**src/rtl/serial_subtractor.sv**
```systemverilog
// Bit-serial subtractor: diff = a - b - bin over WIDTH bits, LSB first.
// A single full-subtractor cell feeds a borrow flip-flop. The host interface
// is start/busy/done, and the results are registered.
module serial_subtractor #(
  parameter int WIDTH = 8
) (
  input  logic             clk,
  input  logic             rst,
  input  logic             start,
  input  logic [WIDTH-1:0] a,
  input  logic [WIDTH-1:0] b,
  input  logic             bin,
  output logic             busy,
  output logic             done,
  output logic [WIDTH-1:0] diff,
  output logic             bout
);

  localparam int CW = (WIDTH > 2) ? $clog2(WIDTH) : 1;

  typedef enum logic [1:0] {
    IDLE  = 2'd0,
    SHIFT = 2'd1,
    DONE  = 2'd2
  } state_t;

  state_t           state;
  logic [WIDTH-1:0] a_sh;
  logic [WIDTH-1:0] b_sh;
  logic [WIDTH-1:0] part;
  logic             brw;
  logic [CW-1:0]    cnt;

  logic             d;
  logic             brw_next;
  logic [WIDTH-1:0] part_next;

  // Full-subtractor cell acting on the current LSBs and the stored borrow.
  // The new difference bit enters the partial result from the top.
  always_comb begin
    d         = a_sh[0] ^ b_sh[0] ^ brw;
    brw_next  = (~a_sh[0] & b_sh[0]) | (~(a_sh[0] ^ b_sh[0]) & brw);
    part_next = {d, part[WIDTH-1:1]};
  end

  // Control FSM and datapath registers. The outputs are registered, and the
  // results update only on the edge that enters DONE.
  always_ff @(posedge clk or posedge rst) begin
    if (rst) begin
      state <= IDLE;
      busy  <= 1'b0;
      done  <= 1'b0;
      diff  <= '0;
      bout  <= 1'b0;
      a_sh  <= '0;
      b_sh  <= '0;
      part  <= '0;
      brw   <= 1'b0;
      cnt   <= '0;
    end else begin
      case (state)
        IDLE: begin
          busy <= 1'b0;
          done <= 1'b0;
          if (start) begin
            a_sh  <= a;
            b_sh  <= b;
            brw   <= bin;
            part  <= '0;
            cnt   <= '0;
            busy  <= 1'b1;
            state <= SHIFT;
          end
        end
        SHIFT: begin
          a_sh <= a_sh >> 1;
          b_sh <= b_sh >> 1;
          part <= part_next;
          brw  <= brw_next;
          cnt  <= cnt + 1'b1;
          if (cnt == CW'(WIDTH - 1)) begin
            diff  <= part_next;
            bout  <= brw_next;
            done  <= 1'b1;
            state <= DONE;
          end
        end
        DONE: begin
          busy  <= 1'b0;
          done  <= 1'b0;
          state <= IDLE;
        end
        default: begin
          busy  <= 1'b0;
          done  <= 1'b0;
          state <= IDLE;
        end
      endcase
    end
  end

endmodule
```
**config.mk**
```make
export PLATFORM = asap7
export DESIGN_NAME = serial_subtractor
export DESIGN_NICKNAME = d
export VERILOG_FILES = /design/src/rtl/serial_subtractor.sv
export SDC_FILE = /design/constraint.sdc
export NUM_CORES = 1
export LEC_CHECK = 0
export BUFFER_PORTS_ARGS = -buffer_cell BUFx3_ASAP7_75t_R
export CORE_ASPECT_RATIO = 0.5
export CORE_UTILIZATION = 50
export CORNER = TC
export CTS_CLUSTER_DIAMETER = 10
export DETAILED_ROUTE_END_ITERATION = 6
export GPL_TIMING_DRIVEN = 0
export PLACE_DENSITY = 0.8
export SLEW_MARGIN = 20
export SYNTH_ARGS = -nofsm -noshare
export SYNTH_HDL_FRONTEND = slang
export SYNTH_SLANG_ARGS = --single-unit
```
**constraint.sdc**
```tcl
# times in ps, capacitances in fF
create_clock -name clk -period 225 [get_ports clk]
set_clock_uncertainty 20 [all_clocks]
set_input_delay 45 -clock clk [delete_from_list [all_inputs] [get_ports clk]]
set_output_delay 45 -clock clk [all_outputs]
set_load 2 [all_outputs]
```
Yosys cells after proc, flatten, opt, wreduce, memory -nomap -nowiden
Index checks and enable logic that the tools add are counted.
Widths: inputs -> output; s select.

word-level totals
  bits in registers = 41
  input port bits = 20
  output and inout bits = 11
  logic and storage cells = 44

cells by class
  add/subtract/negate cells = 1
  equality and inequality tests = 4
  mux-type cells = 17
  bitwise operators = 7
  reduce and logical (&&, ||, !) cells = 5

operator list
  cell                 number
  $pmux 8 s2           3
  $mux 8               3
  $pmux 3 s2           1
  $reduce_and 2->1     3
  $mux 1               4
  $mux 2               2
  $ne 2x2->1 const B   2
  $pmux 1 s2           2
  $pmux 2 s2           1
  $add 3x1->3 const B  1
  $eq 3x3->1 const B   1
  $mux 3               1
  $and 1x1->1          2
  $eq 2x1->1 const B   1
  $logic_not 2->1      1
  $not 1->1            2
  $reduce_bool 2->1    1
  $xor 1x1->1          2
  $or 1x1->1           1

Depth between registers and ports, before layout
Gate-level depths: netlist (run 1).

  depth after elaboration = 5
  gate-level depth with buffers = 6
  depth with buffers taken out = 5

Worst setup path before layout (run 1)
No wires, ideal clock.

  path type = reg-to-reg
  start = register cnt[0]
  end = register diff[1]
  library setup time = 25.4 ps
  arrival = 208.7 ps
  data required time = 179.6 ps
  slack = -29.1 ps
  cell stages (with the launch flop) = 6
  buffers on the path = 1
  clock period less this slack = 254.1 ps
  path through = DFFASRHQNx1 -> OR3x1 -> OR3x1 -> BUFx6f -> AND2x2 -> AOI21x1

between the ends
  longest elaborated chain between the ends = 2

ends and longest elaborated chain
  what                               line  text
  from (decl)                        32    logic [CW-1:0] cnt;
  from (signal assigned)             80    cnt <= cnt + 1'b1;
  $eq 3x3->1                         81    if (cnt == CW'(WIDTH - 1)) begin
  $reduce_and 2->1 (no source line)  n/a
  to (signal assigned)               82    diff <= part_next;
  to (decl)                          15    output logic [WIDTH-1:0] diff,

No other way between the ends.
A chain may end at the register's enable or synchronous reset.

Worst setup path after layout (run 1)
  start = register state[1]
  end = register b_sh[2]

between the ends
  longest elaborated chain between the ends = 3
  elaborated cells between the ends (all ways) = 6
  classes of those cells = eq/ne: 2; mux: 1; reduce/logical: 3

ends and longest elaborated chain
  what                                                              line  text
  from (decl)                                                       27    state_t state;
  from (signal assigned)                                            50    state <= IDLE;
  from (signal assigned)                                            72    state <= SHIFT;
  from (signal assigned)                                            85    state <= DONE;
  $eq 2x1->1 or $logic_not 2->1 (tied branches)                     61    case (state)
  $reduce_bool 2->1 (no source line) or $ne 2x2->1 (tied branches)  n/a
  $reduce_and 2->1 (no source line)                                 n/a
  to (signal assigned)                                              77    b_sh <= b_sh >> 1;
  to (decl)                                                         29    logic [WIDTH-1:0] b_sh;

Parallel ways exist; a longest one is shown, timed or not.

==> summary.txt, run 1 <==
Run status
  – Outcome: complete, but fails checks
  – Failing checks: hold timing, setup timing

Routing
  – Antenna Nets Post-Route: 0
  – First DRT Iteration DRCs: 88
  – Final WL: 503 µm
  – Vias/cell: 6.02
  – # DRC: 0
  – DR WL/cell: 1.53 µm
  – DR pass1 iterations: 4
  – Via count: 1974

Synthesis
  – Register area share after synthesis: 54.7%
  – Yosys warning count: 1
  – Largest area contributor in the netlist: DFFASRHQNx1
  – Most instantiated library cell after synthesis: DFFASRHQNx1
  – Mapped Cells: 178
  – Asr flop ratio synth: 100%
  – Post-Syn Area: 27.7 µm²
  – Commonest cells in the synthesized netlist: DFFASRHQNx1 (40), INVx1 (33), AOI21x1 (23), OR3x1 (17), OA211x2 (15)
  – Seq cells post-synth: 40
  – Synth top area share: 54.7%
  – Post-synth top flop: DFFASRHQNx1
  – Netlist cell types: 22
  – Most area-consuming cells after synthesis: DFFASRHQNx1 (55%), AOI21x1 (9.7%), OA211x2 (6.3%)
  – Synth Area per Inst: 0.156 µm²

Worst hold path
  – Worst hold path class: input port to async pin

Timing
  – Peak Freq: 4.07 GHz
  – Fin crit share: 109%
  – Max Slew Vio Count: 0
  – Worst-margin pin slew: 104 ps
  – RSZ-0062 raised after global routing: true
  – Hold_ws: -0.904 ps
  – Fin. Hold Viols: 3
  – Final WS setup: -20.9 ps
  – Relative slew slack: 67.6%
  – # setup viols final: 25
  – Min Tclk post-route: 246 ps

CTS
  – Clk sink count: 40
  – CTS tree: done
  – TritonCTS buffer count: 5
  – CTS root buf: BUFx2
  – H-Tree Depth: 2
  – Clock buffer depth: 2
  – Clock slew at reported path FFs: 39 ps
  – Worst-skew pair later-pin latency: 55 ps

Place
  – Dpl hpwl: 343 µm
  – Post-place setup slack: -43.4 ps
  – Routability Congestion: 0.511
  – # port buffers: 30
  – Area after DPL: 33.6 µm²

Finish
  – N_diodes: 0
  – Share of layout cells above drive strength 1: 41.7%
  – Nets: 310
  – Post-layout instance area: 38.2 µm²
  – Area grow syn2layout: 37.9%

Pwr
  – PwrDens: 33500 nW/µm²
  – Peak VDD IR: 15100 µV
  – Leakage power: 27.8 nW

Setup path
  – R2R depth: 6
  – Startpoint types: flop
  – Crit path arrival time: 262 ps
  – CP Class: flop to flop
  – CP Capture Type: flop
  – CP Data Required Time: 241 ps
  – CP max FO: 8
  – Worst flop-to-flop path startpoint: state[1]
  – R2R Setup Slk: -21 ps
  – Capture point of the worst reg-to-reg path: b_sh[2]

Die
  – Die Area: 91.0 µm²
  – Core area: 53.7 µm²
  – Starting Density: 51.6%
  – Chip width: 12.5 µm
  – Die height: 7.27 µm
  – Num rows: 19
  – Num ports: 31

GRT
  – First-pass GRT wire length: 803 µm
  – Largest net degree at the start of global routing: 25
  – Vias in the first global route: 1870
  – GRT Total Usage: 6.93%
  – Total grt overflow: 0

Flow run
  – Maxcap violations: 0
-- how the worst max path moves through the flow --
| stage | from | endpoint | slack, ps | cells after the start |
|---|---|---|---|---|
| after floorplan | cnt[0] | diff[1] | -27 | 5 |
| after global placement | cnt[0] | diff[5] | -39 | 5 |
| after detailed placement | cnt[0] | diff[1] | -43 | 5 |
| after CTS | state[0] | b_sh[5] | -18 | 5 |
| after global routing | cnt[2] | diff[1] | -27 | 5 |
| final | state[1] | b_sh[2] | -21 | 6 |
-- logic make-up (layout without fill, tap and decap cells) --
group | Yosys count | in the layout | share of synthesized area, %
AOI/OAI and AO/OA | 60 | 60 | 25.4
buffers and inverters | 45 | 118 | 9.26
DFF | 40 | 40 | 54.7
and+or+nand+nor | 31 | 31 | 9.78
adders and majority gates | 1 | 1 | 0.736
other | 1 | 40 | 0.158
-- worst max-delay path: stages (launching register included) --
cell	delay (ps)
DFFASRHQNx1	66
BUFx6f	25
INVx6	12
BUFx12f	20
OR3x1	28
OA211x2	39
AOI21x1	13
-- per-layer routing --
layer	part of all wire (%)	wire, µm	vias up	global-route usage (%)
M3	49	247	98	13.3
M1	-	-	770	-
M7	0	0	-	0
M6	0	0	0	0
M4	9.9	50	25	2.83
M5	3.6	18	0	2.39
M2	37	186	1081	15.8
-- layout by cell type (no fill, tap or decap), drive strengths merged --
master     synthesis  final
DFFASRHQN         40     40
TIEHI              1     40
AO32               1      1
AND3               1      1
OR3               17     17
FA                 1      1
OR2                2      2
OA211             15     15
INV               35     36
NAND2              3      3
AND2               8      8
OAI21              3      3
AO21               2      2
AOI21             23     23
OA21               8      8
BUF               10     82
AO22               2      2
OAI22              6      6
-- layout make-up --
type                            count  area (µm²)
Fill cell                         248        15.5
Sequential cell                    40        15.2
Multi-Input combinational cell     92        10.1
Timing Repair Buffer               65        5.99
Tie cell                           40        1.75
Inverter                           35        1.71
Buffer                             10        1.57
Tap cell                           38        1.11
Clock buffer                        7       0.773
Clock inverter                      1       0.102
-- sequential cells by signal, indices dropped and copies added, names as in the netlist --
name / cells
diff: 8
brw: 1
bout: 1
cnt: 3
busy: 1
part: 7
state: 2
a_sh: 8
done: 1
b_sh: 8
-- timing repair --
item | in CTS | in global routing
endpoints found under the setup margin | 29 | 46
resized for setup | 12 | 7
setup buffers | 10 | 6
cloned | 0 | 1
pin swaps | 6 | 6
hold endpoints to repair | 25 | 12
hold buffers | 5 | 12
-- report_power, final --
| part | switching, mW | internal [mW] |
|---|---|---|
| Clock | 0.0719 | 0.0626 |
| Sequential | 0.0737 | 0.356 |
| Combinational | 0.320 | 0.397 |
| Total | 0.465 | 0.815 |
-- stage by stage --
step	TNS [ps]	total power [mW]	util, %	hold slack (ps)	instances
CTS	-386	1.23	67.7	0.480	309
global route	-591	1.32	71.1	0.361	328
floorplan	-320	0.932	-	31.7	217
finish	-428	1.28	71.1	-0.904	328
global placement	-582	1.03	62.1	35.8	285
detailed placement	-633	1.04	62.6	37.1	286
(Power assumes the default switching activity.)
==> run 2: changes to the inputs <==
- SETUP_SLACK_MARGIN: unset -> 50.0
==> run 2 against run 1 <==
Net effect: hold slack improved by 4.1 ps; clock power fell by 16%; count of clock-buffer cells in the layout fell by 1; highest routed layer unchanged; combinational power rose by 11%; sequential power barely moved; final area rose by 4.3%; the flow finishes with violations (setup timing); sequential share of layout area fell by 1.6 points; global-route usage rose by 0.88 points; critical endpoint is now b_sh[6].
==> summary.txt, run 2 (synthesis gave the netlist of run 1 again) <==
CTS
  – Clock slew at reported path FFs: 39 ps (about the same)
  – H-Tree Depth: 2 (unchanged)
  – CTS root buf: BUFx2
  – TritonCTS buffer count: 5 (unchanged)
  – Clk sink count: 40 (unchanged)
  – Worst-skew pair later-pin latency: 55 ps (about the same)
  – CTS tree: done
  – Clock buffer depth: 2 (unchanged)

Setup path
  – Slowest stage cell on the critical path: DFFASRHQNx1
  – Startpoint types: flop
  – CP Capture Type: flop
  – CP Class: flop to flop
  – Crit path arrival time: 263 ps (about the same)
  – CP Data Required Time: 242 ps (about the same)
  – Crit-path cells: INVx2 -> OA21x2 -> BUFx3 -> OA211x2 -> AOI21x1
  – CP max FO: 5 (-3)
  – Cell family with most CP delay: compound AO/OA/AOI/OAI gates
  – Worst flop-to-flop path startpoint: state[0]
  – CP max stage delay: 74 ps (+8 ps)
  – CP bufs+invs: 2 (-1)
  – CP Launch Point: state[0]

Timing
  – Relative slew slack: 72.1% (+4.5 points)
  – RSZ-0062 raised after global routing: true
  – Peak Freq: 4.06 GHz (-0.25%)
  – Min Tclk post-route: 247 ps (+0.623 ps)
  – Final WS setup: -21.5 ps (-0.623 ps)
  – Setup_tns: -490 ps (-62.2 ps)
  – # setup viols final: 31 (+24%)
  – Fin crit share: 110% (+0.28 points)
  – Max Slew Vio Count: 0 (unchanged)
  – Fin. Hold Viols: 0 (-3)
  – Worst-margin pin slew: 89.3 ps (-14.2 ps)
  – Hold_ws: 3.24 ps (+4.14 ps)

Pwr
  – Switch Pwr: 0.490 mW (+5.4%)
  – Sequential power share: 32.0% (-1.5 points)
  – Net Sw Frac: 36.6% (+0.23 points)
  – Clk pwr share: 8.5% (-2.0 points)
  – Comb pwr share: 59.5% (+3.5 points)
  – PwrDens: 33600 nW/µm² (+0.39%)
  – Peak VDD IR: 14600 µV (-3.3%)
  – Total design power: 1.34 mW (+4.7%)
  – Int Power: 0.851 mW (+4.3%)
  – Leakage power: 30.3 nW (+8.8%)

Place
  – Routability Congestion: 0.513 (+0.41%)
  – Area after DPL: 34.0 µm² (+1.1%)
  – Dpl hpwl: 350 µm (+2.0%)
  – # port buffers: 30 (unchanged)
  – Post-place setup slack: -44.3 ps (-0.879 ps)

Routing
  – Via count: 2196 (+11%)
  – Final WL: 581 µm (+16%)
  – DR pass1 iterations: 4 (unchanged)
  – Antenna Nets Post-Route: 0 (unchanged)
  – # DRC: 0 (unchanged)
  – Vias/cell: 6.33 (+5.2%)
  – First DRT Iteration DRCs: 81 (-8.0%)
  – DR WL/cell: 1.67 µm (+9.2%)

Worst hold path
  – Worst hold path class: input port to flop
  – Hold_sp: b[1]

Finish
  – Nets: 329 (+6.1%)
  – Area grow syn2layout: 43.9%
  – Largest registers: a_sh x8, b_sh x8, diff x8
  – Multi-input gate area: 10.1 µm² (unchanged)
  – Share of layout cells above drive strength 1: 45.3% (+3.6 points)
  – N_diodes: 0 (unchanged)
  – Most frequent cells in the layout: BUFx3 (56), DFFASRHQNx1 (40), TIEHIx1 (40)
  – Post-layout instance area: 39.9 µm² (+4.3%)
  – Total area of sequential cells: 15.2 µm² (unchanged)
  – Number of fill cells: 235 (-5.2%)
  – Commonest non-fill, non-tap cell in the layout: BUFx3

Run status
  – Outcome: complete, but fails checks
  – Failing checks: setup timing

GRT
  – Total grt overflow: 0 (unchanged)
  – GRT Total Usage: 7.81% (+0.88 points)
  – First-pass GRT wire length: 895 µm (+11%)
  – Largest net degree at the start of global routing: 24 (-4.0%)
  – Vias in the first global route: 2045 (+9.4%)

Die
  – Die Area: 91.0 µm² (unchanged)
  – Core area: 53.7 µm² (unchanged)
  – Chip width: 12.5 µm (unchanged)
  – Num rows: 19 (unchanged)
  – Num ports: 31 (unchanged)
  – Starting Density: 51.6% (unchanged)
  – Die height: 7.27 µm (unchanged)

Flow run
  – Maxcap violations: 0 (unchanged)
==> run 2: area by class of cell <==
class / instances / share of cell area (%)
Multi-Input combinational cell: 92 / 25.2
Clock buffer: 6 / 1.35
Buffer: 10 / 4.24
Inverter: 35 / 4.28
Tie cell: 40 / 4.39
Clock inverter: 2 / 0.439
Timing Repair Buffer: 84 / 19.3
Tap cell: 38 / 2.78
Sequential cell: 40 / 38.0
==> run 2: worst paths after layout <==
kind / depth (start not counted) / slack (ps) / endpoint
max: 5 / -22 / b_sh[6]
min: 4 / 3 / b_sh[1]
max reg2reg: 5 / -22 / b_sh[6]
min reg2reg: 1 / 34 / part[6]
max in group asynchronous: 5 / 105 / cnt[1]
min in group asynchronous: 4 / 13 / busy
==> run 2: per-stage QoR <==
step	utilization (%)	instances
2_1_floorplan	-	217
3_3_place_gp	62.8	285
3_5_place_dp	63.3	286
4_1_cts	70.0	320
5_1_grt	74.2	347
6_report	74.2	347
==> run 2: worst min-delay path, stage by stage <==
cell	delay (ps)
BUFx3	14
INVx1	7
OA211x2	25
AOI21x1	8
==> run 2: layer usage <==
| layer | up-vias | wire length, µm | global-route usage (%) |
|---|---|---|---|
| M4 | 31 | 60 | 2.69 |
| M1 | 808 | - | - |
| M3 | 157 | 283 | 15.8 |
| M2 | 1200 | 207 | 16.8 |
| M5 | 0 | 29 | 3.27 |
| M7 | - | 0 | 0 |
| M6 | 0 | 0 | 0 |
==> run 2: power by group through the flow <==
| stage | Clock [mW] | Sequential, mW | Combinational, mW |
|---|---|---|---|
| 4_1_cts | 0.115 | 0.429 | 0.735 |
| 3_3_place_gp | 0 | 0.443 | 0.602 |
| 2_1_floorplan | 0 | 0.436 | 0.515 |
| 6_report | 0.114 | 0.429 | 0.798 |
| 3_5_place_dp | 0 | 0.447 | 0.610 |
| 5_1_grt | 0.122 | 0.435 | 0.828 |
==> run 2: repair_timing <==
action / CTS / global route
endpoints found under the hold margin: 19 / 13
resized for setup: 8 / 5
cloned: 1 / 3
pin swaps: 13 / 10
setup buffers: 19 / 11
hold buffers: 6 / 13
setup endpoints to repair: 51 / 51
==> run 3: changes to the inputs <==
==> constraint.sdc (replaced) <==
# times in ps, capacitances in fF
create_clock -name clk -period 225 [get_ports clk]
set_clock_uncertainty 20 [all_clocks]
set_input_delay 33.75 -clock clk [delete_from_list [all_inputs] [get_ports clk]]
set_output_delay 33.75 -clock clk [all_outputs]
set_load 2 [all_outputs]
==> run 3 against run 2 <==
Net effect: the run still ends with setup timing unresolved; final area increased by 1.2%; register-to-register slack got worse by 3 ps; via count up 1.3%; first-iteration DRC count fell by 40%; critical path type unchanged; critical endpoint is now a_sh[5].
==> summary.txt, run 3 (synthesis gave the netlist of run 1 again) <==
Die
  – Die Area: 91.0 µm² (unchanged)
  – Num ports: 31 (unchanged)
  – Core area: 53.7 µm² (unchanged)
  – Chip width: 12.5 µm (unchanged)
  – Starting Density: 51.6% (unchanged)
  – Die height: 7.27 µm (unchanged)
  – Num rows: 19 (unchanged)

Setup path
  – R2R depth: 5 (unchanged)
  – CP Class: flop to flop
  – Crit-path cells: BUFx6f -> BUFx6f -> OR3x1 -> OA211x2 -> AOI21x1
  – Startpoint types: flop
  – CP max stage delay: 78 ps (+4 ps)
  – CP max FO: 7 (+2)
  – CP Capture Type: flop
  – CP Data Required Time: 242 ps (about the same)
  – Cell with the most instances on the worst path: BUFx6f
  – Slowest stage cell on the critical path: DFFASRHQNx1
  – Crit path arrival time: 266 ps (+3 ps)

Finish
  – Nets: 333 (+1.2%)
  – Post-layout instance area: 40.4 µm² (+1.2%)
  – Most frequent cells in the layout: BUFx3 (54), DFFASRHQNx1 (40), TIEHIx1 (40)
  – N_diodes: 0 (unchanged)
  – Core Util, Final: 75.1% (+0.90 points)
  – Commonest non-fill, non-tap cell in the layout: BUFx3
  – Non-filler instance count after layout: 351 (+1.2%)
  – Largest registers: a_sh x8, b_sh x8, diff x8
  – Share of layout cells above drive strength 1: 46.3% (+1.0 points)
  – Number of fill cells: 218 (-7.2%)
  – Area grow syn2layout: 45.6%

Pwr
  – Total design power: 1.35 mW (+1.0%)
  – Peak VDD IR: 14800 µV (+1.3%)
  – Comb pwr share: 59.6% (about the same)
  – PwrDens: 33600 nW/µm² (-0.20%)
  – Sequential power share: 31.8% (-0.2 points)
  – Int Power: 0.858 mW (+0.88%)
  – Switch Pwr: 0.496 mW (+1.2%)
  – Leakage power: 30.9 nW (+2.1%)
  – Net Sw Frac: 36.6% (+0.079 points)
  – Clk pwr share: 8.6% (about the same)

Routing
  – Final WL: 599 µm (+3.1%)
  – First DRT Iteration DRCs: 49 (-40%)
  – Vias/cell: 6.34 (+0.17%)
  – DR pass1 iterations: 3 (-1)
  – Antenna Nets Post-Route: 0 (unchanged)
  – # DRC: 0 (unchanged)
  – DR WL/cell: 1.71 µm (+1.9%)
  – Via count: 2225 (+1.3%)

Place
  – Area after DPL: 34.0 µm² (unchanged)
  – # port buffers: 30 (unchanged)
  – Dpl hpwl: 350 µm (unchanged)
  – Placed cell count: 286 (unchanged)
  – Post-place setup slack: -44.3 ps (unchanged)
  – Routability Congestion: 0.513 (unchanged)

Worst hold path
  – Worst hold path class: input port to flop
  – WHS Path Cells: 4 (unchanged)

GRT
  – Largest net degree at the start of global routing: 24 (unchanged)
  – Total grt overflow: 0 (unchanged)
  – First-pass GRT wire length: 932 µm (+4.1%)
  – GRT Total Usage: 8.15% (+0.33 points)
  – Vias in the first global route: 2098 (+2.6%)

Run status
  – Outcome: complete, but fails checks
  – Failing checks: setup timing

Timing
  – Min Tclk post-route: 249 ps (+2.61 ps)
  – Worst-margin pin slew: 90.3 ps (+0.973 ps)
  – RSZ-0062 raised after global routing: true
  – Fin. Hold Viols: 0 (unchanged)
  – Final WS setup: -24.1 ps (-2.61 ps)
  – Relative slew slack: 71.8% (-0.30 points)
  – Setup_tns: -519 ps (-29.5 ps)
  – # setup viols final: 31 (unchanged)
  – Peak Freq: 4.01 GHz (-1.0%)
  – Max Slew Vio Count: 0 (unchanged)
  – Hold_ws: 4.15 ps (+0.913 ps)
  – Fin crit share: 111% (+1.2 points)

Flow run
  – Maxcap violations: 0 (unchanged)

CTS
  – Clock buffer depth: 2 (unchanged)
  – Worst-skew pair later-pin latency: 56 ps (about the same)
  – Clk sink count: 40 (unchanged)
  – H-Tree Depth: 2 (unchanged)
  – CTS tree: done
  – TritonCTS buffer count: 5 (unchanged)
  – Clock slew at reported path FFs: 41 ps (+2 ps)
  – CTS root buf: BUFx2
[run 3: worst max-delay path: cells and delay by family, from the launching register on]
family	cells	cell delay [ps]
and+or+nand+nor	1	30
DFF	1	78
AOI/OAI and AO/OA	2	52
buffers and inverters	2	49
[run 3: what timing repair did]
action | in CTS | in global routing
setup endpoints to repair | 51 | 51
hold endpoints to repair | 34 | 1
resized for setup | 8 | 10
hold buffers | 22 | 1
pin swaps | 13 | 14
setup buffers | 19 | 12
gates cloned | 1 | 2
[run 3: cell type report]
cell class	instances	area, µm²	area share (%)
multi-input cells	92	10.1	25.1
inverters	35	1.72	4.26
clock inverters	2	0.175	0.434
tie cells	40	1.75	4.34
repair buffers	88	8.09	20.1
clock buffers	6	0.539	1.34
plain buffers	10	1.69	4.19
flip-flops and latches	40	15.2	37.6
well taps	38	1.11	2.75
[run 3: worst paths after layout]
| path | slack, ps | from | to |
|---|---|---|---|
| worst max register to register | -24 | state[0] | a_sh[5] |
| max in group asynchronous | 96 | rst | part[2] |
| worst max-delay path | -24 | state[0] | a_sh[5] |
| worst min register to register | 34 | part[7] | part[6] |
| min in group asynchronous | 21 | rst | busy |
| worst min-delay path | 4 | a[7] | a_sh[7] |
[run 3: routing by layer]
metal	vias up	global-route usage [%]	wire (µm)
M7	-	0	0
M6	0	0	0
M5	0	3.47	30
M4	29	2.74	70
M3	170	16.3	297
M2	1210	17.7	201
M1	816	-	-
[run 3: power by group through the flow]
stage	Combinational, mW	Sequential, mW	Clock, mW
after floorplan	0.515	0.436	0
after global routing	0.837	0.437	0.122
after CTS	0.740	0.429	0.115
after global placement	0.602	0.443	0
after detailed placement	0.610	0.447	0
final	0.807	0.431	0.116
